This run uses the ASAP7 PDK with modified .lib files. The gates' delay, capacitance and power values were changed, so the results differ from those of the original ASAP7. The other PDK files (.lef, .gds, wire RC) are unchanged.

$ cat src/rtl/mem_bus_arbiter_pkg.sv
// Shared types and defaults for the two-master memory bus arbiter.
// Holds the state encodings, grant index type and bus-width defaults.
package mem_bus_arbiter_pkg;

  localparam int unsigned ADDRESS_INDEX_LIMIT = 25;
  localparam int unsigned DATA_INDEX_LIMIT    = 31;
  localparam int unsigned ADDR_W_DEF          = ADDRESS_INDEX_LIMIT + 1;
  localparam int unsigned DATA_W_DEF          = DATA_INDEX_LIMIT + 1;
  localparam int unsigned MEM_LATENCY_DEF     = 2;
  localparam int unsigned CNT_W               = 4;

  typedef enum logic [1:0] {
    MEM_ARB_ST_IDLE   = 2'd0,
    MEM_ARB_ST_ACCESS = 2'd1,
    MEM_ARB_ST_DONE   = 2'd2
  } arbState_e;

  typedef enum logic {
    GRANT_M0 = 1'b0,
    GRANT_M1 = 1'b1
  } grant_e;

endpackage

$ cat src/rtl/mem_arb_pick.sv
// Combinational two-way request picker for the memory bus arbiter.
// MEM_ARB_FIXED_PRIO_EN: M1 wins every tie; otherwise ties alternate via lastGrant.
module mem_arb_pick
  import mem_bus_arbiter_pkg::*;
(
  input  logic   req0_i,
  input  logic   req1_i,
  input  grant_e lastGrant_i,
  output logic   valid_o,
  output grant_e idx_o
);

`ifdef MEM_ARB_FIXED_PRIO_EN
  logic unusedLastGrant;
  assign unusedLastGrant = lastGrant_i;
`endif

  always_comb begin
    valid_o = req0_i | req1_i;
    idx_o   = GRANT_M0;
`ifdef MEM_ARB_FIXED_PRIO_EN
    if (req1_i) idx_o = GRANT_M1;
`else
    // A tie goes to whichever master was not served last.
    if (req0_i && req1_i) begin
      idx_o = (lastGrant_i == GRANT_M0) ? GRANT_M1 : GRANT_M0;
    end else if (req1_i) begin
      idx_o = GRANT_M1;
    end
`endif
  end

endmodule

$ cat src/rtl/mem_bus_arbiter.sv
// Shares one memory port between the processor (M0) and the loader/DMA (M1).
// Build option MEM_ARB_FIXED_PRIO_EN selects fixed M1 priority instead of round-robin.
module mem_bus_arbiter
  import mem_bus_arbiter_pkg::*;
#(
  parameter int unsigned ADDR_W      = ADDR_W_DEF,
  parameter int unsigned DATA_W      = DATA_W_DEF,
  parameter int unsigned MEM_LATENCY = MEM_LATENCY_DEF
) (
  input  logic              clk_i,
  input  logic              rst_i,
  input  logic              m0Req_i,
  input  logic              m0Read_i,
  input  logic              m0Write_i,
  input  logic [ADDR_W-1:0] m0Addr_i,
  input  logic [DATA_W-1:0] m0Wdata_i,
  output logic [DATA_W-1:0] m0Rdata_o,
  output logic              m0Ack_o,
  input  logic              m1Req_i,
  input  logic              m1Read_i,
  input  logic              m1Write_i,
  input  logic [ADDR_W-1:0] m1Addr_i,
  input  logic [DATA_W-1:0] m1Wdata_i,
  output logic [DATA_W-1:0] m1Rdata_o,
  output logic              m1Ack_o,
  output logic              memRead_o,
  output logic              memWrite_o,
  output logic [ADDR_W-1:0] memAddr_o,
  output logic [DATA_W-1:0] memWdata_o,
  input  logic [DATA_W-1:0] memRdata_i,
  output logic              busy_o
);

  localparam logic [CNT_W-1:0] CNT_LOAD = CNT_W'(MEM_LATENCY - 1);

  arbState_e         state_q, state_d;
  logic [CNT_W-1:0]  cnt_q, cnt_d;
  grant_e            lastGrant_q, lastGrant_d;
  grant_e            winner_q, winner_d;
  logic              rd_q, rd_d;
  logic              wr_q, wr_d;
  logic [ADDR_W-1:0] addr_q, addr_d;
  logic [DATA_W-1:0] wdata_q, wdata_d;
  logic [DATA_W-1:0] rdata_q, rdata_d;

  logic              pickValid;
  grant_e            pickIdx;
  logic              selRead;
  logic              selWrite;
  logic [ADDR_W-1:0] selAddr;
  logic [DATA_W-1:0] selWdata;

  mem_arb_pick uPick (
    .req0_i      (m0Req_i),
    .req1_i      (m1Req_i),
    .lastGrant_i (lastGrant_q),
    .valid_o     (pickValid),
    .idx_o       (pickIdx)
  );

  assign selRead  = (pickIdx == GRANT_M1) ? m1Read_i  : m0Read_i;
  assign selWrite = (pickIdx == GRANT_M1) ? m1Write_i : m0Write_i;
  assign selAddr  = (pickIdx == GRANT_M1) ? m1Addr_i  : m0Addr_i;
  assign selWdata = (pickIdx == GRANT_M1) ? m1Wdata_i : m0Wdata_i;

  always_ff @(posedge clk_i) begin
    if (rst_i) begin
      state_q     <= MEM_ARB_ST_IDLE;
      cnt_q       <= '0;
      lastGrant_q <= GRANT_M1;
      winner_q    <= GRANT_M0;
      rd_q        <= 1'b0;
      wr_q        <= 1'b0;
      addr_q      <= '0;
      wdata_q     <= '0;
      rdata_q     <= '0;
    end else begin
      state_q     <= state_d;
      cnt_q       <= cnt_d;
      lastGrant_q <= lastGrant_d;
      winner_q    <= winner_d;
      rd_q        <= rd_d;
      wr_q        <= wr_d;
      addr_q      <= addr_d;
      wdata_q     <= wdata_d;
      rdata_q     <= rdata_d;
    end
  end

  always_comb begin
    state_d     = state_q;
    cnt_d       = cnt_q;
    lastGrant_d = lastGrant_q;
    winner_d    = winner_q;
    rd_d        = rd_q;
    wr_d        = wr_q;
    addr_d      = addr_q;
    wdata_d     = wdata_q;
    rdata_d     = rdata_q;
    m0Rdata_o   = '0;
    m0Ack_o     = 1'b0;
    m1Rdata_o   = '0;
    m1Ack_o     = 1'b0;
    memRead_o   = 1'b0;
    memWrite_o  = 1'b0;
    memAddr_o   = '0;
    memWdata_o  = '0;
    busy_o      = 1'b0;

    unique case (state_q)
      MEM_ARB_ST_IDLE: begin
        if (pickValid) begin
          winner_d    = pickIdx;
          lastGrant_d = pickIdx;
          // READ==WRITE is granted but latched as "no strobe".
          rd_d        = selRead & ~selWrite;
          wr_d        = selWrite & ~selRead;
          addr_d      = selAddr;
          wdata_d     = selWdata;
          cnt_d       = CNT_LOAD;
          state_d     = MEM_ARB_ST_ACCESS;
        end
      end
      MEM_ARB_ST_ACCESS: begin
        busy_o     = 1'b1;
        memRead_o  = rd_q;
        memWrite_o = wr_q;
        memAddr_o  = addr_q;
        memWdata_o = wdata_q;
        if (cnt_q == '0) begin
          rdata_d = rd_q ? memRdata_i : '0;
          state_d = MEM_ARB_ST_DONE;
        end else begin
          cnt_d = cnt_q - CNT_W'(1);
        end
      end
      MEM_ARB_ST_DONE: begin
        busy_o = 1'b1;
        if (winner_q == GRANT_M1) begin
          m1Ack_o   = 1'b1;
          m1Rdata_o = rdata_q;
        end else begin
          m0Ack_o   = 1'b1;
          m0Rdata_o = rdata_q;
        end
        state_d = MEM_ARB_ST_IDLE;
      end
      default: state_d = MEM_ARB_ST_IDLE;
    endcase
  end

endmodule

$ cat config.mk
export PLATFORM = asap7
export DESIGN_NAME = mem_bus_arbiter
export DESIGN_NICKNAME = d
export VERILOG_FILES = /design/src/rtl/mem_bus_arbiter_pkg.sv /design/src/rtl/mem_arb_pick.sv /design/src/rtl/mem_bus_arbiter.sv
export SDC_FILE = /design/constraint.sdc
export NUM_CORES = 1
export LEC_CHECK = 0
export ABC_AREA = 0
export BUFFER_PORTS_ARGS = -buffer_cell BUFx2_ASAP7_75t_R
export CORE_ASPECT_RATIO = 0.8
export CORE_MARGIN = 2
export CORE_UTILIZATION = 45
export CORNER = TC
export CTS_CLUSTER_DIAMETER = 30
export DETAILED_ROUTE_END_ITERATION = 8
export PLACE_DENSITY = 0.79
export SETUP_SLACK_MARGIN = 40.0
export SYNTH_ARGS = -nofsm -noshare
export SYNTH_HDL_FRONTEND = slang
export SYNTH_SLANG_ARGS = --single-unit
export TC_NLDM_LIB_FILES = /design/modified/asap7sc7p5t_AO_RVT_TT_nldm_211120.lib /design/modified/asap7sc7p5t_INVBUF_RVT_TT_nldm_220122.lib /design/modified/asap7sc7p5t_OA_RVT_TT_nldm_211120.lib /design/modified/asap7sc7p5t_SIMPLE_RVT_TT_nldm_211120.lib /design/modified/asap7sc7p5t_SEQ_RVT_TT_nldm_220123.lib
$ cat constraint.sdc
# times in ps, capacitances in fF
create_clock -name clk_i -period 270 [get_ports clk_i]
set_clock_uncertainty 5 [all_clocks]
set_input_delay 13.5 -clock clk_i [delete_from_list [all_inputs] [get_ports clk_i]]
set_output_delay 13.5 -clock clk_i [all_outputs]
set_load 3 [all_outputs]
$ cat asap7_excerpts/config.mk
# From asap7/config.mk (excerpt)
# A value set with ?= is a default, which the design's own settings replace.
export DONT_USE_CELLS          = *x1p*_ASAP7* *xp*_ASAP7*
export DONT_USE_CELLS          += SDF* ICG*
export MIN_ROUTING_LAYER       ?= M2
export MIN_CLK_ROUTING_LAYER   ?= M4
export MAX_ROUTING_LAYER       ?= M7
$ cat asap7_excerpts/tech.lef
# From asap7/lef/asap7_tech_1x_201209.lef (excerpt)
LAYER M1
  TYPE ROUTING ;
  DIRECTION VERTICAL ;
  PITCH 0.036 ;
  WIDTH 0.018 ;
END M1
LAYER M2
  TYPE ROUTING ;
  DIRECTION HORIZONTAL ;
  WIDTH 0.018 ;
  PITCH 0.045 0.036 ;
END M2
LAYER M3
  TYPE ROUTING ;
  DIRECTION VERTICAL ;
  PITCH 0.036 ;
  WIDTH 0.018 ;
END M3
LAYER M4
  TYPE ROUTING ;
  DIRECTION HORIZONTAL ;
  PITCH 0.048 ;
  WIDTH 0.024 ;
END M4
LAYER M5
  TYPE ROUTING ;
  DIRECTION VERTICAL ;
  PITCH 0.048 ;
  WIDTH 0.024 ;
END M5
LAYER M6
  TYPE ROUTING ;
  DIRECTION HORIZONTAL ;
  PITCH 0.064 ;
  WIDTH 0.032 ;
END M6
LAYER M7
  TYPE ROUTING ;
  DIRECTION VERTICAL ;
  PITCH 0.064 ;
  WIDTH 0.032 ;
  TYPE ROUTING ;
  DIRECTION VERTICAL ;
END M7
# From asap7/lef/asap7sc7p5t_28_R_1x_220121a.lef (excerpt)
SITE asap7sc7p5t
  CLASS CORE ;
  SIZE 0.054 BY 0.270 ;
END asap7sc7p5t
$ cat asap7_excerpts/setRC.tcl
# From asap7/setRC.tcl (excerpt)
# Resistance in kohm and capacitance in fF, per um of wire. Final timing uses extracted values instead.
set_layer_rc -layer M2 -resistance 4.62311E-02 -capacitance 1.84542E-01
set_layer_rc -layer M3 -resistance 3.63251E-02 -capacitance 1.53955E-01
set_layer_rc -layer M4 -resistance 2.03083E-02 -capacitance 1.89434E-01
set_layer_rc -layer M5 -resistance 1.93005E-02 -capacitance 1.71593E-01
set_layer_rc -layer M6 -resistance 1.18619E-02 -capacitance 1.76146E-01
set_layer_rc -layer M7 -resistance 1.25311E-02 -capacitance 1.47030E-01
set_wire_rc -signal -resistance 3.23151E-02 -capacitance 1.73323E-01
set_wire_rc -clock -resistance 5.13971E-02 -capacitance 1.44549E-01
$ cat asap7_excerpts/modified/cells.lib
/* modified .lib (not the original values) */
/* An excerpt, not the whole library; the values are the modified ones that the flow read. Cells:
   for some kinds of gate, the type with the most instances after synthesis (run 1). Some cells of
   the worst setup path after layout (run 1) are included. Delay tables are given for some arcs of
   that path, cut to the rows and columns near its slews and loads. The other tables are samples,
   cut to their first index points. All files have the units and conditions of the first. Other
   cells, attributes and tables are omitted. */
/* /design/modified/asap7sc7p5t_AO_RVT_TT_nldm_211120.lib (modified) */
library (asap7sc7p5t_AO_RVT_TT_nldm_211120) {
  delay_model : table_lookup;
  capacitive_load_unit (1,ff);
  leakage_power_unit : "1pW";
  time_unit : "1ps";
  voltage_unit : "1V";
  nom_voltage : 0.7;
  lu_table_template (delay_template_7x7_x1) {
    variable_1 : input_net_transition;
    variable_2 : total_output_net_capacitance;
  }
  cell (AO21x1_ASAP7_75t_R) {
    area : 0.08748;
    leakage_power () {
      value : 70.3731;
    }
    pin (Y) {
      direction : output;
      function : "(A1 * A2) + (B)";
      max_capacitance : 46.08;
      timing () {
        related_pin : "A1";
        timing_sense : positive_unate;
        timing_type : combinational;
        cell_rise (delay_template_7x7_x1) {
          index_1 ("5, 10");
          index_2 ("0.72, 1.44");
          values ( \
            "11.6117, 13.8907", \
            "12.3832, 14.6612" \
          );
        }
      }
    }
    pin (A1) {
      direction : input;
      capacitance : 0.689471;
      rise_capacitance : 0.689471;
      fall_capacitance : 0.678874;
    }
    pin (A2) {
      direction : input;
      capacitance : 0.706825;
      rise_capacitance : 0.706825;
      fall_capacitance : 0.706316;
    }
    pin (B) {
      direction : input;
      capacitance : 0.707714;
      rise_capacitance : 0.699992;
      fall_capacitance : 0.707714;
    }
  }
}
/* /design/modified/asap7sc7p5t_INVBUF_RVT_TT_nldm_220122.lib (modified) */
library (asap7sc7p5t_INVBUF_RVT_TT_nldm_211120) {
  lu_table_template (delay_template_7x7_x1) {
    variable_1 : input_net_transition;
    variable_2 : total_output_net_capacitance;
  }
  cell (BUFx2_ASAP7_75t_R) {
    area : 0.0729;
    leakage_power () {
      value : 68.213;
    }
    pin (Y) {
      direction : output;
      function : "A";
      max_capacitance : 92.16;
    }
    pin (A) {
      direction : input;
      capacitance : 0.699905;
      rise_capacitance : 0.699905;
      fall_capacitance : 0.699841;
    }
  }
  cell (BUFx6f_ASAP7_75t_R) {
    area : 0.1458;
    pin (Y) {
      direction : output;
      function : "A";
      max_capacitance : 184.32;
      timing () {
        related_pin : "A";
        timing_sense : positive_unate;
        timing_type : combinational;
        cell_rise (delay_template_7x7_x1) {
          index_1 ("20, 40");
          index_2 ("2.88, 5.76, 11.52");
          values ( \
            "15.3859, 17.2631, 20.571", \
            "19.274, 21.2087, 24.553" \
          );
        }
      }
    }
    pin (A) {
      direction : input;
      capacitance : 1.57576;
      rise_capacitance : 1.57421;
      fall_capacitance : 1.57576;
    }
  }
  cell (INVx1_ASAP7_75t_R) {
    area : 0.04374;
    leakage_power () {
      value : 21.9983;
    }
    pin (Y) {
      direction : output;
      function : "!A";
      max_capacitance : 46.08;
      timing () {
        related_pin : "A";
        timing_sense : negative_unate;
        timing_type : combinational;
        cell_rise (delay_template_7x7_x1) {
          index_1 ("5, 10");
          index_2 ("0.72, 1.44");
          values ( \
            "4.28243, 6.10158", \
            "5.3936, 7.20186" \
          );
        }
      }
    }
    pin (A) {
      direction : input;
      capacitance : 0.793508;
      rise_capacitance : 0.793508;
      fall_capacitance : 0.793148;
    }
  }
}
/* /design/modified/asap7sc7p5t_OA_RVT_TT_nldm_211120.lib (modified) */
library (asap7sc7p5t_OA_RVT_TT_nldm_211120) {
  lu_table_template (delay_template_7x7_x1) {
    variable_1 : input_net_transition;
    variable_2 : total_output_net_capacitance;
  }
  power_lut_template (power_template_7x7_x1) {
    variable_1 : input_transition_time;
    variable_2 : total_output_net_capacitance;
  }
  cell (OA211x2_ASAP7_75t_R) {
    area : 0.11664;
    leakage_power () {
      value : 82.3919;
    }
    pin (Y) {
      direction : output;
      function : "(A1 * B * C) + (A2 * B * C)";
      max_capacitance : 92.16;
      internal_power () {
        related_pin : "C";
        when : "(!A1 * A2 * B)";
        rise_power (power_template_7x7_x1) {
          index_1 ("5, 10");
          index_2 ("1.44, 2.88");
          values ( \
            "0.20617, 0.212942", \
            "0.20401, 0.210935" \
          );
        }
      }
    }
    pin (A1) {
      direction : input;
      capacitance : 0.575949;
      rise_capacitance : 0.570085;
      fall_capacitance : 0.575949;
    }
    pin (A2) {
      direction : input;
      capacitance : 0.609951;
      rise_capacitance : 0.609648;
      fall_capacitance : 0.609951;
    }
    pin (B) {
      direction : input;
      capacitance : 0.464698;
      rise_capacitance : 0.464698;
      fall_capacitance : 0.457308;
    }
    pin (C) {
      direction : input;
      capacitance : 0.477256;
      rise_capacitance : 0.477256;
      fall_capacitance : 0.46711;
    }
  }
  cell (OA21x2_ASAP7_75t_R) {
    area : 0.10206;
    pin (Y) {
      direction : output;
      function : "(A1 * B) + (A2 * B)";
      max_capacitance : 92.16;
      timing () {
        related_pin : "A2";
        timing_sense : positive_unate;
        timing_type : combinational;
        cell_rise (delay_template_7x7_x1) {
          index_1 ("10, 20, 40");
          index_2 ("1.44, 2.88, 5.76");
          values ( \
            "21.9589, 25.6327, 31.9927", \
            "25.0815, 28.7889, 35.1427", \
            "30.4579, 34.2161, 40.6171" \
          );
        }
      }
    }
    pin (A1) {
      direction : input;
      capacitance : 0.654527;
      rise_capacitance : 0.645631;
      fall_capacitance : 0.654527;
    }
    pin (A2) {
      direction : input;
      capacitance : 0.690171;
      rise_capacitance : 0.68903;
      fall_capacitance : 0.690171;
    }
    pin (B) {
      direction : input;
      capacitance : 0.675732;
      rise_capacitance : 0.675732;
      fall_capacitance : 0.666831;
    }
  }
}
/* /design/modified/asap7sc7p5t_SIMPLE_RVT_TT_nldm_211120.lib (modified) */
library (asap7sc7p5t_SIMPLE_RVT_TT_nldm_211120) {
  lu_table_template (delay_template_7x7_x1) {
    variable_1 : input_net_transition;
    variable_2 : total_output_net_capacitance;
  }
  power_lut_template (power_template_7x7_x1) {
    variable_1 : input_transition_time;
    variable_2 : total_output_net_capacitance;
  }
  cell (AND3x1_ASAP7_75t_R) {
    area : 0.08748;
    leakage_power () {
      value : 61.4636;
    }
    pin (Y) {
      direction : output;
      function : "(A * B * C)";
      max_capacitance : 46.08;
      timing () {
        related_pin : "B";
        timing_sense : positive_unate;
        timing_type : combinational;
        cell_rise (delay_template_7x7_x1) {
          index_1 ("10, 20");
          index_2 ("0.72, 1.44");
          values ( \
            "27.9561, 32.2935", \
            "30.5798, 34.8923" \
          );
        }
      }
    }
    pin (A) {
      direction : input;
      capacitance : 0.731296;
      rise_capacitance : 0.730486;
      fall_capacitance : 0.731296;
    }
    pin (B) {
      direction : input;
      capacitance : 0.685739;
      rise_capacitance : 0.685739;
      fall_capacitance : 0.670965;
    }
    pin (C) {
      direction : input;
      capacitance : 0.68484;
      rise_capacitance : 0.68484;
      fall_capacitance : 0.668703;
    }
  }
  cell (AND4x2_ASAP7_75t_R) {
    area : 0.11664;
    pin (Y) {
      direction : output;
      function : "(A * B * C * D)";
      max_capacitance : 92.16;
      timing () {
        related_pin : "B";
        timing_sense : positive_unate;
        timing_type : combinational;
        cell_rise (delay_template_7x7_x1) {
          index_1 ("20, 40");
          index_2 ("2.88, 5.76");
          values ( \
            "49.0685, 57.9703", \
            "54.5966, 63.4223" \
          );
        }
      }
    }
    pin (A) {
      direction : input;
      capacitance : 0.736686;
      rise_capacitance : 0.735486;
      fall_capacitance : 0.736686;
    }
    pin (B) {
      direction : input;
      capacitance : 0.683432;
      rise_capacitance : 0.683432;
      fall_capacitance : 0.669875;
    }
    pin (C) {
      direction : input;
      capacitance : 0.680367;
      rise_capacitance : 0.680367;
      fall_capacitance : 0.665178;
    }
    pin (D) {
      direction : input;
      capacitance : 0.701612;
      rise_capacitance : 0.701612;
      fall_capacitance : 0.685879;
    }
  }
  cell (NAND2x1_ASAP7_75t_R) {
    area : 0.08748;
    leakage_power () {
      value : 50.1795;
    }
    pin (Y) {
      direction : output;
      function : "(!A) + (!B)";
      max_capacitance : 46.08;
      timing () {
        related_pin : "A";
        timing_sense : negative_unate;
        timing_type : combinational;
        cell_rise (delay_template_7x7_x1) {
          index_1 ("5, 10, 20");
          index_2 ("0.72, 1.44, 2.88");
          values ( \
            "10.1696, 13.0745, 18.7403", \
            "11.8506, 14.8509, 20.4979", \
            "15.4357, 18.3794, 24.0963" \
          );
        }
      }
    }
    pin (A) {
      direction : input;
      capacitance : 0.930772;
      rise_capacitance : 0.930772;
      fall_capacitance : 0.896733;
    }
    pin (B) {
      direction : input;
      capacitance : 0.930911;
      rise_capacitance : 0.929512;
      fall_capacitance : 0.930911;
    }
  }
  cell (NOR2x1_ASAP7_75t_R) {
    area : 0.08748;
    leakage_power () {
      value : 64.8296;
    }
    pin (Y) {
      direction : output;
      function : "(!A * !B)";
      max_capacitance : 46.08;
      timing () {
        related_pin : "A";
        timing_sense : negative_unate;
        timing_type : combinational;
        cell_rise (delay_template_7x7_x1) {
          index_1 ("5, 10");
          index_2 ("0.72, 1.44, 2.88");
          values ( \
            "7.31197, 9.52236, 13.8769", \
            "8.49657, 10.7244, 15.1015" \
          );
        }
      }
      internal_power () {
        related_pin : "B";
        rise_power (power_template_7x7_x1) {
          index_1 ("5, 10, 20");
          index_2 ("0.72, 1.44");
          values ( \
            "0.346683, 0.353478", \
            "0.335692, 0.346147", \
            "0.328145, 0.333716" \
          );
        }
      }
    }
    pin (A) {
      direction : input;
      capacitance : 0.921251;
      rise_capacitance : 0.886644;
      fall_capacitance : 0.921251;
    }
    pin (B) {
      direction : input;
      capacitance : 0.935806;
      rise_capacitance : 0.935806;
      fall_capacitance : 0.933533;
    }
  }
  cell (OR4x1_ASAP7_75t_R) {
    area : 0.10206;
    leakage_power () {
      value : 39.0838;
    }
    pin (Y) {
      direction : output;
      function : "(A) + (B) + (C) + (D)";
      max_capacitance : 46.08;
      timing () {
        related_pin : "A";
        timing_sense : positive_unate;
        timing_type : combinational;
        cell_rise (delay_template_7x7_x1) {
          index_1 ("5, 10, 20");
          index_2 ("0.72, 1.44");
          values ( \
            "11.0671, 13.581", \
            "12.4569, 14.9589", \
            "14.8472, 17.3506" \
          );
        }
      }
    }
    pin (A) {
      direction : input;
      capacitance : 0.798875;
      rise_capacitance : 0.798875;
      fall_capacitance : 0.793947;
    }
    pin (B) {
      direction : input;
      capacitance : 0.739486;
      rise_capacitance : 0.725039;
      fall_capacitance : 0.739486;
    }
    pin (C) {
      direction : input;
      capacitance : 0.734021;
      rise_capacitance : 0.719619;
      fall_capacitance : 0.734021;
    }
    pin (D) {
      direction : input;
      capacitance : 0.760091;
      rise_capacitance : 0.743421;
      fall_capacitance : 0.760091;
    }
  }
  cell (XOR2x2_ASAP7_75t_R) {
    area : 0.16038;
    leakage_power () {
      value : 191.436;
    }
    pin (Y) {
      direction : output;
      function : "(A * !B) + (!A * B)";
      max_capacitance : 92.16;
      timing () {
        related_pin : "A";
        timing_sense : positive_unate;
        timing_type : combinational;
        when : "!B";
        cell_rise (delay_template_7x7_x1) {
          index_1 ("5, 10");
          index_2 ("1.44, 2.88, 5.76");
          values ( \
            "15.6782, 18.3371, 22.8941", \
            "16.4992, 19.1563, 23.7133" \
          );
        }
      }
    }
    pin (A) {
      direction : input;
      capacitance : 1.01292;
      rise_capacitance : 0.923062;
      fall_capacitance : 1.01292;
    }
    pin (B) {
      direction : input;
      capacitance : 1.06923;
      rise_capacitance : 1.06923;
      fall_capacitance : 1.06077;
    }
  }
}
/* /design/modified/asap7sc7p5t_SEQ_RVT_TT_nldm_220123.lib (modified) */
library (asap7sc7p5t_SEQ_RVT_TT_nldm_220123) {
  lu_table_template (delay_template_7x7) {
    variable_1 : input_net_transition;
    variable_2 : total_output_net_capacitance;
  }
  power_lut_template (passive_power_template_7x1) {
    variable_1 : input_transition_time;
  }
  cell (DFFHQNx1_ASAP7_75t_R) {
    area : 0.2916;
    leakage_power () {
      value : 149.329;
    }
    pin (QN) {
      direction : output;
      function : "IQN";
      max_capacitance : 46.08;
      timing () {
        related_pin : "CLK";
        timing_sense : non_unate;
        timing_type : rising_edge;
        cell_rise (delay_template_7x7) {
          index_1 ("20, 40");
          index_2 ("0.72, 1.44, 2.88");
          values ( \
            "50.3135, 55.0469, 62.746", \
            "55.5523, 60.2878, 67.9924" \
          );
        }
      }
    }
    pin (CLK) {
      direction : input;
      capacitance : 0.50322;
      rise_capacitance : 0.502935;
      fall_capacitance : 0.50322;
      internal_power () {
        when : "(!D * !QN)";
        fall_power (passive_power_template_7x1) {
          index_1 ("5, 10, 20");
          values ( \
            "0.877971, 0.87272, 0.863694" \
          );
        }
      }
    }
    pin (D) {
      direction : input;
      capacitance : 0.592351;
      rise_capacitance : 0.592351;
      fall_capacitance : 0.589048;
    }
    ff (IQN,IQNN) {
      clocked_on : "CLK";
      next_state : "!D";
    }
  }
}
# results with the modified .lib
The excerpt's cells in the synthesized netlist (run 1)
{"cell": "NOR2x1", "n": 159, "total_area_um2": 13.909}
{"cell": "OA211x2", "n": 118, "total_area_um2": 13.764}
{"cell": "DFFHQNx1", "n": 100, "total_area_um2": 29.160}
{"cell": "BUFx2", "n": 66, "total_area_um2": 4.811}
{"cell": "AO21x1", "n": 60, "total_area_um2": 5.249}
{"cell": "NAND2x1", "n": 59, "total_area_um2": 5.161}
{"cell": "AND3x1", "n": 39, "total_area_um2": 3.412}
{"cell": "OA21x2", "n": 38, "total_area_um2": 3.878}
{"cell": "INVx1", "n": 17, "total_area_um2": 0.744}
{"cell": "BUFx6f", "n": 3, "total_area_um2": 0.437}
{"cell": "OR4x1", "n": 3, "total_area_um2": 0.306}
{"cell": "XOR2x2", "n": 1, "total_area_um2": 0.160}
{"cell": "types not in the excerpt (10)", "n": 20, "total_area_um2": 2.260}
{"cell": "all cells", "n": 683, "total_area_um2": 83.252}

Cell delays on the worst setup path of the routed design (run 1)
With extracted wires. A load is pins plus wire; the timer also models wire resistance, so a delay can differ from the table's value at that load.
{"block": "layout_launch", "kind": "register -> register", "launch_clock_arrival_ps": 54.1}
{"cell": "DFFHQNx1", "pins": "CLK to QN", "edges": "rise to rise", "wire_delay_in_ps": 0.0, "input_slew_ps": 24.6, "output_load_fF": 1.87, "arc_delay_ps": 58.5}
{"cell": "AND4x2", "pins": "B to Y", "edges": "rise to rise", "wire_delay_in_ps": 0.2, "input_slew_ps": 28.0, "output_load_fF": 3.28, "arc_delay_ps": 52.4}
{"cell": "AND3x4", "pins": "B to Y", "edges": "rise to rise", "wire_delay_in_ps": 0.3, "input_slew_ps": 29.5, "output_load_fF": 5.16, "arc_delay_ps": 42.1}
{"cell": "BUFx6f", "pins": "A to Y", "edges": "rise to rise", "wire_delay_in_ps": 0.6, "input_slew_ps": 23.5, "output_load_fF": 4.25, "arc_delay_ps": 16.8}
{"cell": "BUFx12f", "pins": "A to Y", "edges": "rise to rise", "wire_delay_in_ps": 0.4, "input_slew_ps": 8.8, "output_load_fF": 12.99, "arc_delay_ps": 14.9}
{"cell": "AND3x1", "pins": "B to Y", "edges": "rise to rise", "wire_delay_in_ps": 1.9, "input_slew_ps": 13.4, "output_load_fF": 1.03, "arc_delay_ps": 30.7}
{"cell": "OA21x2", "pins": "A2 to Y", "edges": "rise to rise", "wire_delay_in_ps": 0.1, "input_slew_ps": 18.8, "output_load_fF": 0.70, "arc_delay_ps": 22.8}
{"block": "layout_capture", "arrival_ps": 295.7, "t_required_ps": 309.8, "slack_ps": 14.1}

# results with the modified .lib
==> impl_metrics.env, run 1 <==
export IMPL_via_count=8422
export IMPL_rsz0062_at_grt="true"
export IMPL_r2r_start="cnt_q[3]"
export IMPL_period_share_pct=94.8
export IMPL_yosys_warnings=1
export IMPL_clock_path_buffers=2
export IMPL_chipHeight_um=16.2
export IMPL_grt_start_max_net_pins=59
export IMPL_vias_per_cell=7.07
export IMPL_nets=1254
export IMPL_hold_viol=0
export IMPL_synth_cell_types=22
export IMPL_synth_main_ff_cell="DFFHQNx1"
export IMPL_clk_pin_slew_ps=26
export IMPL_root_buffer="BUFx4"
export IMPL_outcome="finished, final reports clean"
export IMPL_synth_cells=683
export IMPL_worstHoldPathType="input port to flop"
export IMPL_setup_viol=0
export IMPL_numCtsBuffers=9
export IMPL_layout_common_cells="BUFx2 (335), OA211x2 (118), NOR2x1 (105), DFFHQNx1 (98), BUFx6f (72)"
export IMPL_start_util_pct=46.3
export IMPL_cts_tree="built"
export IMPL_dp_cells=1006
export IMPL_cts_sinks=100
export IMPL_die_w_um=19.2
export IMPL_syn_area_um2=83.3
export IMPL_critical_path_arrival_ps=296
export IMPL_routed_wl_um=2990
export IMPL_async_flop_share_pct=0
export IMPL_worst_pin_slew_ps=119
export IMPL_ys_ff_latch=100
export IMPL_grt_total_usage_pct=10.1
export IMPL_fillCellCount=797
export IMPL_core_area_um2=180
export IMPL_final_common_cell="BUFx2"
export IMPL_first_global_vias=7495
export IMPL_total_leakage_power_nw=76.3
export IMPL_p_per_area_mw_per_mm2=13800
export IMPL_drive_gt1_share_pct=69.0
export IMPL_max_vdd_ir_drop_mv=5.93
export IMPL_relSlewSlack_pct=62.9
export IMPL_port_buffers=282
export IMPL_power_mw=1.82
export IMPL_grt_overflow=0
export IMPL_cp_required_ps=310
export IMPL_syn_num_nets=839
export IMPL_post_drt_wl_per_cell_um=2.51
export IMPL_hold_path_startpoint="memRdata_i[17]"
export IMPL_areaGrowthSynthToFinish_pct=58.7
export IMPL_multi_input_area_um2=53.7
export IMPL_final_core_util_pct=73.6
export IMPL_drtIter0Drc=196
export IMPL_hpwl_um=1890
export IMPL_ant_nets=0
export IMPL_drc=0
export IMPL_max_cap_violations=0
export IMPL_start_kind="flop"
export IMPL_dr_pass1_iters=5
export IMPL_max_freq_mhz=3910
export IMPL_place_congestion=0.583
export IMPL_io_pins=283
export IMPL_grt_pass1_wl_um=4030
export IMPL_rows=44
export IMPL_startpoint="cnt_q[3]"
export IMPL_endpoint_kind="flop"
export IMPL_setup_tns_ps=0
export IMPL_n_antenna_cell=0
export IMPL_worst_setup_path_type="flop to flop"
export IMPL_htree_levels=3
export IMPL_worstSkewPairLatency_ps=56
export IMPL_avgSynthCellArea_um2=0.122
export IMPL_stdcell_count=1191
export IMPL_ys_seq_area_share_pct=35.0
export IMPL_regArea_um2=29.2
export IMPL_die_area_um2=311
export IMPL_crit_fanout=15
export IMPL_slew_viol_final=0
export IMPL_post_route_min_period_ps=256
-- state kept, by name, summed over array words and instances (netlist names) --
register and cells:
rdata_q 32, wdata_q 32, addr_q 26, cnt_q 4, state_q 2, lastGrant_q 1, rd_q 1, winner_q 1
wr_q 1
-- stage by stage --
stage | setup WS, ps | area, um^2 | hold slack, ps
6_report | 14.1 | 132 | 1.94
5_1_grt | 8.69 | 132 | -0.0757
4_1_cts | 20.3 | 119 | 0.118
3_5_place_dp | 0.482 | 104 | 33.6
3_3_place_gp | 6.59 | 104 | 33.1
2_1_floorplan | 3.36 | 83.3 | 27.8
-- per-layer routing --
layer	track usage (%)	routed length, um	vias to the layer above
M1	-	-	3193
M2	20.7	1010	4320
M3	17.8	1290	744
M4	7.09	485	161
M5	4.30	194	2
M6	0	0	2
M7	0.182	6	-
-- power by group --
group	switching (mW)	internal, mW	total (mW)
Sequential	0.0581	0.776	0.834
Clock	0.171	0.101	0.272
Combinational	0.297	0.417	0.714
Total	0.526	1.29	1.82
-- final timing paths --
path | slack (ps) | endpoint | depth (start not counted)
hold reg to reg | 59 | cnt_q[0] | 2
setup / recovery | 14 | rdata_q[10] | 6
hold / removal | 2 | rdata_q[17] | 4
setup reg to reg | 14 | rdata_q[10] | 6
-- synth_stat cells (all sizes together), types with 2 or more instances --
cell type / number / area share [%]
AOI21: 2 / 0.28
AND3: 39 / 4.1
INV: 17 / 0.89
AND4: 2 / 0.25
OAI21: 2 / 0.28
OA21: 38 / 4.7
BUF: 72 / 6.6
OR3: 3 / 0.32
OA31: 2 / 0.53
OR4: 3 / 0.37
AND2: 3 / 0.32
DFFHQN: 100 / 35
NAND2: 59 / 6.2
AO21: 60 / 6.3
OA211: 118 / 17
NOR2: 159 / 17
-- kinds of logic after synthesis --
kind of cell	after synthesis	synth area share, %
flops	100	35.0
compound gates	222	28.6
simple gates	271	28.7
xor+xnor	1	0.193
buf+inv	89	7.51
-- repair_timing --
item                                    in CTS  in global routing
setup buffers                               10                 21
hold endpoints to repair                    97                 17
gates cloned                                 5                 18
hold buffers                                98                 17
pin swaps                                    3                 56
gates resized for setup                    127                176
endpoints found under the setup margin     176                220
-- worst max-delay path, cell delays in order (launching register included) --
cell	delay, ps
DFFHQNx1	59
AND4x2	52
AND3x4	42
BUFx6f	17
BUFx12f	15
AND3x1	31
OA21x2	23
-- cell type report --
cell class              instances  area share, %
inverters                      17          0.607
repair buffers                475           33.5
well taps                      88           1.94
clock buffers                  10          0.828
flip-flops and latches        100           22.1
multi-input cells             495           40.6
clock inverters                 6          0.375
Note: power is estimated with default switching activity, not from simulation.
==> run 2: changes to the inputs <==
Settings changed: BUFFER_PORTS_ARGS -buffer_cell BUFx2_ASAP7_75t_R to unset, DONT_BUFFER_PORTS set to 1, PLACE_DENSITY 0.79 to unset.
# results with the modified .lib
==> impl_metrics.env, run 2 (same netlist as run 1, synthesis figures left out) <==
export IMPL_place_congestion=0.554
export IMPL_seqPwrFrac_pct=45.5
export IMPL_worstSkewPairLatency_ps=54
export IMPL_top_regs="rdata_q x32, wdata_q x32, addr_q x26"
export IMPL_dr_pass1_iters=4
export IMPL_n_antenna_cell=0
export IMPL_cp_depth=6
export IMPL_wl_m2_um=998
export IMPL_post_route_min_period_ps=262
export IMPL_crit_fanout=8
export IMPL_hold_depth=3
export IMPL_start_kind="flop"
export IMPL_reg2reg_depth=6
export IMPL_worst_pin_slew_ps=132
export IMPL_drtIter0Drc=148
export IMPL_via_count=8089
export IMPL_root_buffer="BUFx4"
export IMPL_whs_ps=-0.0439
export IMPL_worstHoldPathType="input port to flop"
export IMPL_hold_viol=1
export IMPL_cts_tree="built"
export IMPL_rrSetupSlack_ps=8
export IMPL_max_vdd_ir_drop_mv=6.30
export IMPL_first_global_vias=7017
export IMPL_period_share_pct=97.1
export IMPL_slew_viol_final=0
export IMPL_grt_total_usage_pct=9.81
export IMPL_endpoint_kind="flop"
export IMPL_hold_end="cnt_q[0]"
export IMPL_routed_wl_um=3020
export IMPL_r2r_end="rdata_q[31]"
export IMPL_die_w_um=19.2
export IMPL_ant_nets=0
export IMPL_intPower_mw=1.32
export IMPL_wl_m4_um=443
export IMPL_dr_wl_m3_um=1350
export IMPL_chipHeight_um=16.2
export IMPL_areaGrowthSynthToFinish_pct=53.9
export IMPL_clock_path_buffers=2
export IMPL_crit_slowest_cell="DFFHQNx1"
export IMPL_port_buffers=0
export IMPL_clk_pin_slew_ps=24
export IMPL_cp_required_ps=308
export IMPL_htree_levels=3
export IMPL_layout_common_cells="BUFx2 (203), OA211x2 (118), DFFHQNx1 (98), NOR2x2 (88), NOR2x1 (71)"
export IMPL_violations="hold timing"
export IMPL_worst_setup_path_type="flop to flop"
export IMPL_outcome="finished, violations left"
export IMPL_drc=0
export IMPL_critPathTopFamily="simple AND/OR/NAND/NOR gates"
export IMPL_max_cap_violations=0
export IMPL_total_leakage_power_nw=75.2
export IMPL_rsz0062_at_grt="true"
export IMPL_p_switching_uw=522
export IMPL_post_dp_cell_area_um2=88.8
export IMPL_r2r_start="cnt_q[1]"
export IMPL_setup_viol=0
export IMPL_rows=44
export IMPL_relSlewSlack_pct=58.8
export IMPL_switching_share_pct=28.4
export IMPL_core_area_um2=180
export IMPL_clock_power_share_pct=15.6
export IMPL_max_freq_mhz=3810
export IMPL_fillCellCount=796
export IMPL_worst_path_buf_inv=2
export IMPL_grt_overflow=0
export IMPL_critical_path_arrival_ps=300
export IMPL_grt_start_max_net_pins=63
export IMPL_setup_tns_ps=0
export IMPL_cts_sinks=100
export IMPL_p_comb_share_pct=38.9
export IMPL_final_common_cell="BUFx2"
export IMPL_vias_per_cell=7.55
export IMPL_nets=1135
export IMPL_p_per_area_mw_per_mm2=14400
export IMPL_cp_cell_sequence="AND4x1 > AND3x4 > BUFx6f > BUFx16f > AND3x1 > OA21x2"
export IMPL_die_area_um2=311
export IMPL_grt_pass1_wl_um=3900
export IMPL_post_drt_wl_per_cell_um=2.81
export IMPL_numCtsBuffers=9
export IMPL_drive_gt1_share_pct=69.6
export IMPL_hpwl_um=1750
export IMPL_slowest_delay_ps=58
export IMPL_hold_path_startpoint="rst_i"
export IMPL_startpoint="cnt_q[1]"
export IMPL_io_pins=283
export IMPL_start_util_pct=46.3
export IMPL_post_route_cell_area_um2=128
## run 2: area by class of cell
class | instances | area (um^2) | area share [%]
repair buffers | 357 | 37.6 | 29.3
clock buffers | 12 | 1.44 | 1.13
flip-flops and latches | 100 | 29.2 | 22.8
multi-input cells | 494 | 56.2 | 43.8
well taps | 88 | 2.57 | 2.00
inverters | 17 | 0.846 | 0.660
clock inverters | 4 | 0.321 | 0.250
## run 2: worst min-delay path, cell delays in order
cell and delay [ps]:
INVx2 32, OAI21x1 19, AOI21x1 6
## run 2: worst max path at each step
stage                          to  slack, ps
floorplan             rdata_q[10]          3
global placement       rdata_q[5]          8
detailed placement    rdata_q[10]          1
CTS                 memWdata_o[0]         20
global route          rdata_q[31]          4
finish                rdata_q[31]          8
## run 2: metal layers
layer / part of all wire, % / global-route usage [%]
M7: 0 / 0
M6: 0 / 0
M5: 7.5 / 4.48
M4: 15 / 5.50
M3: 45 / 18.8
M2: 33 / 19.4
## run 2: power groups by stage
stage | clock network [mW] | logic [mW] | registers, mW
3_3_place_gp | 0 | 0.371 | 0.842
2_1_floorplan | 0 | 0.356 | 0.840
5_1_grt | 0.301 | 0.735 | 0.839
3_5_place_dp | 0 | 0.374 | 0.842
6_report | 0.288 | 0.715 | 0.836
4_1_cts | 0.290 | 0.521 | 0.822
## run 2: stage by stage
| step | setup WS [ps] | instances | util, % | power, mW |
|---|---|---|---|---|
| after CTS | 19.8 | 997 | 62.7 | 1.63 |
| after global placement | 8.02 | 788 | 49.4 | 1.21 |
| after global routing | 3.81 | 1072 | 71.3 | 1.88 |
| after detailed placement | 0.953 | 788 | 49.4 | 1.22 |
| final | 7.85 | 1072 | 71.3 | 1.84 |
| after floorplan | 3.36 | 683 | - | 1.20 |
## run 2: repair_timing
item,4_1_cts,5_1_grt
resized for setup,150,152
hold endpoints to repair,97,30
setup endpoints to repair,159,221
pin swaps,8,50
gates cloned,10,20
hold buffers,167,34
setup buffers,16,21
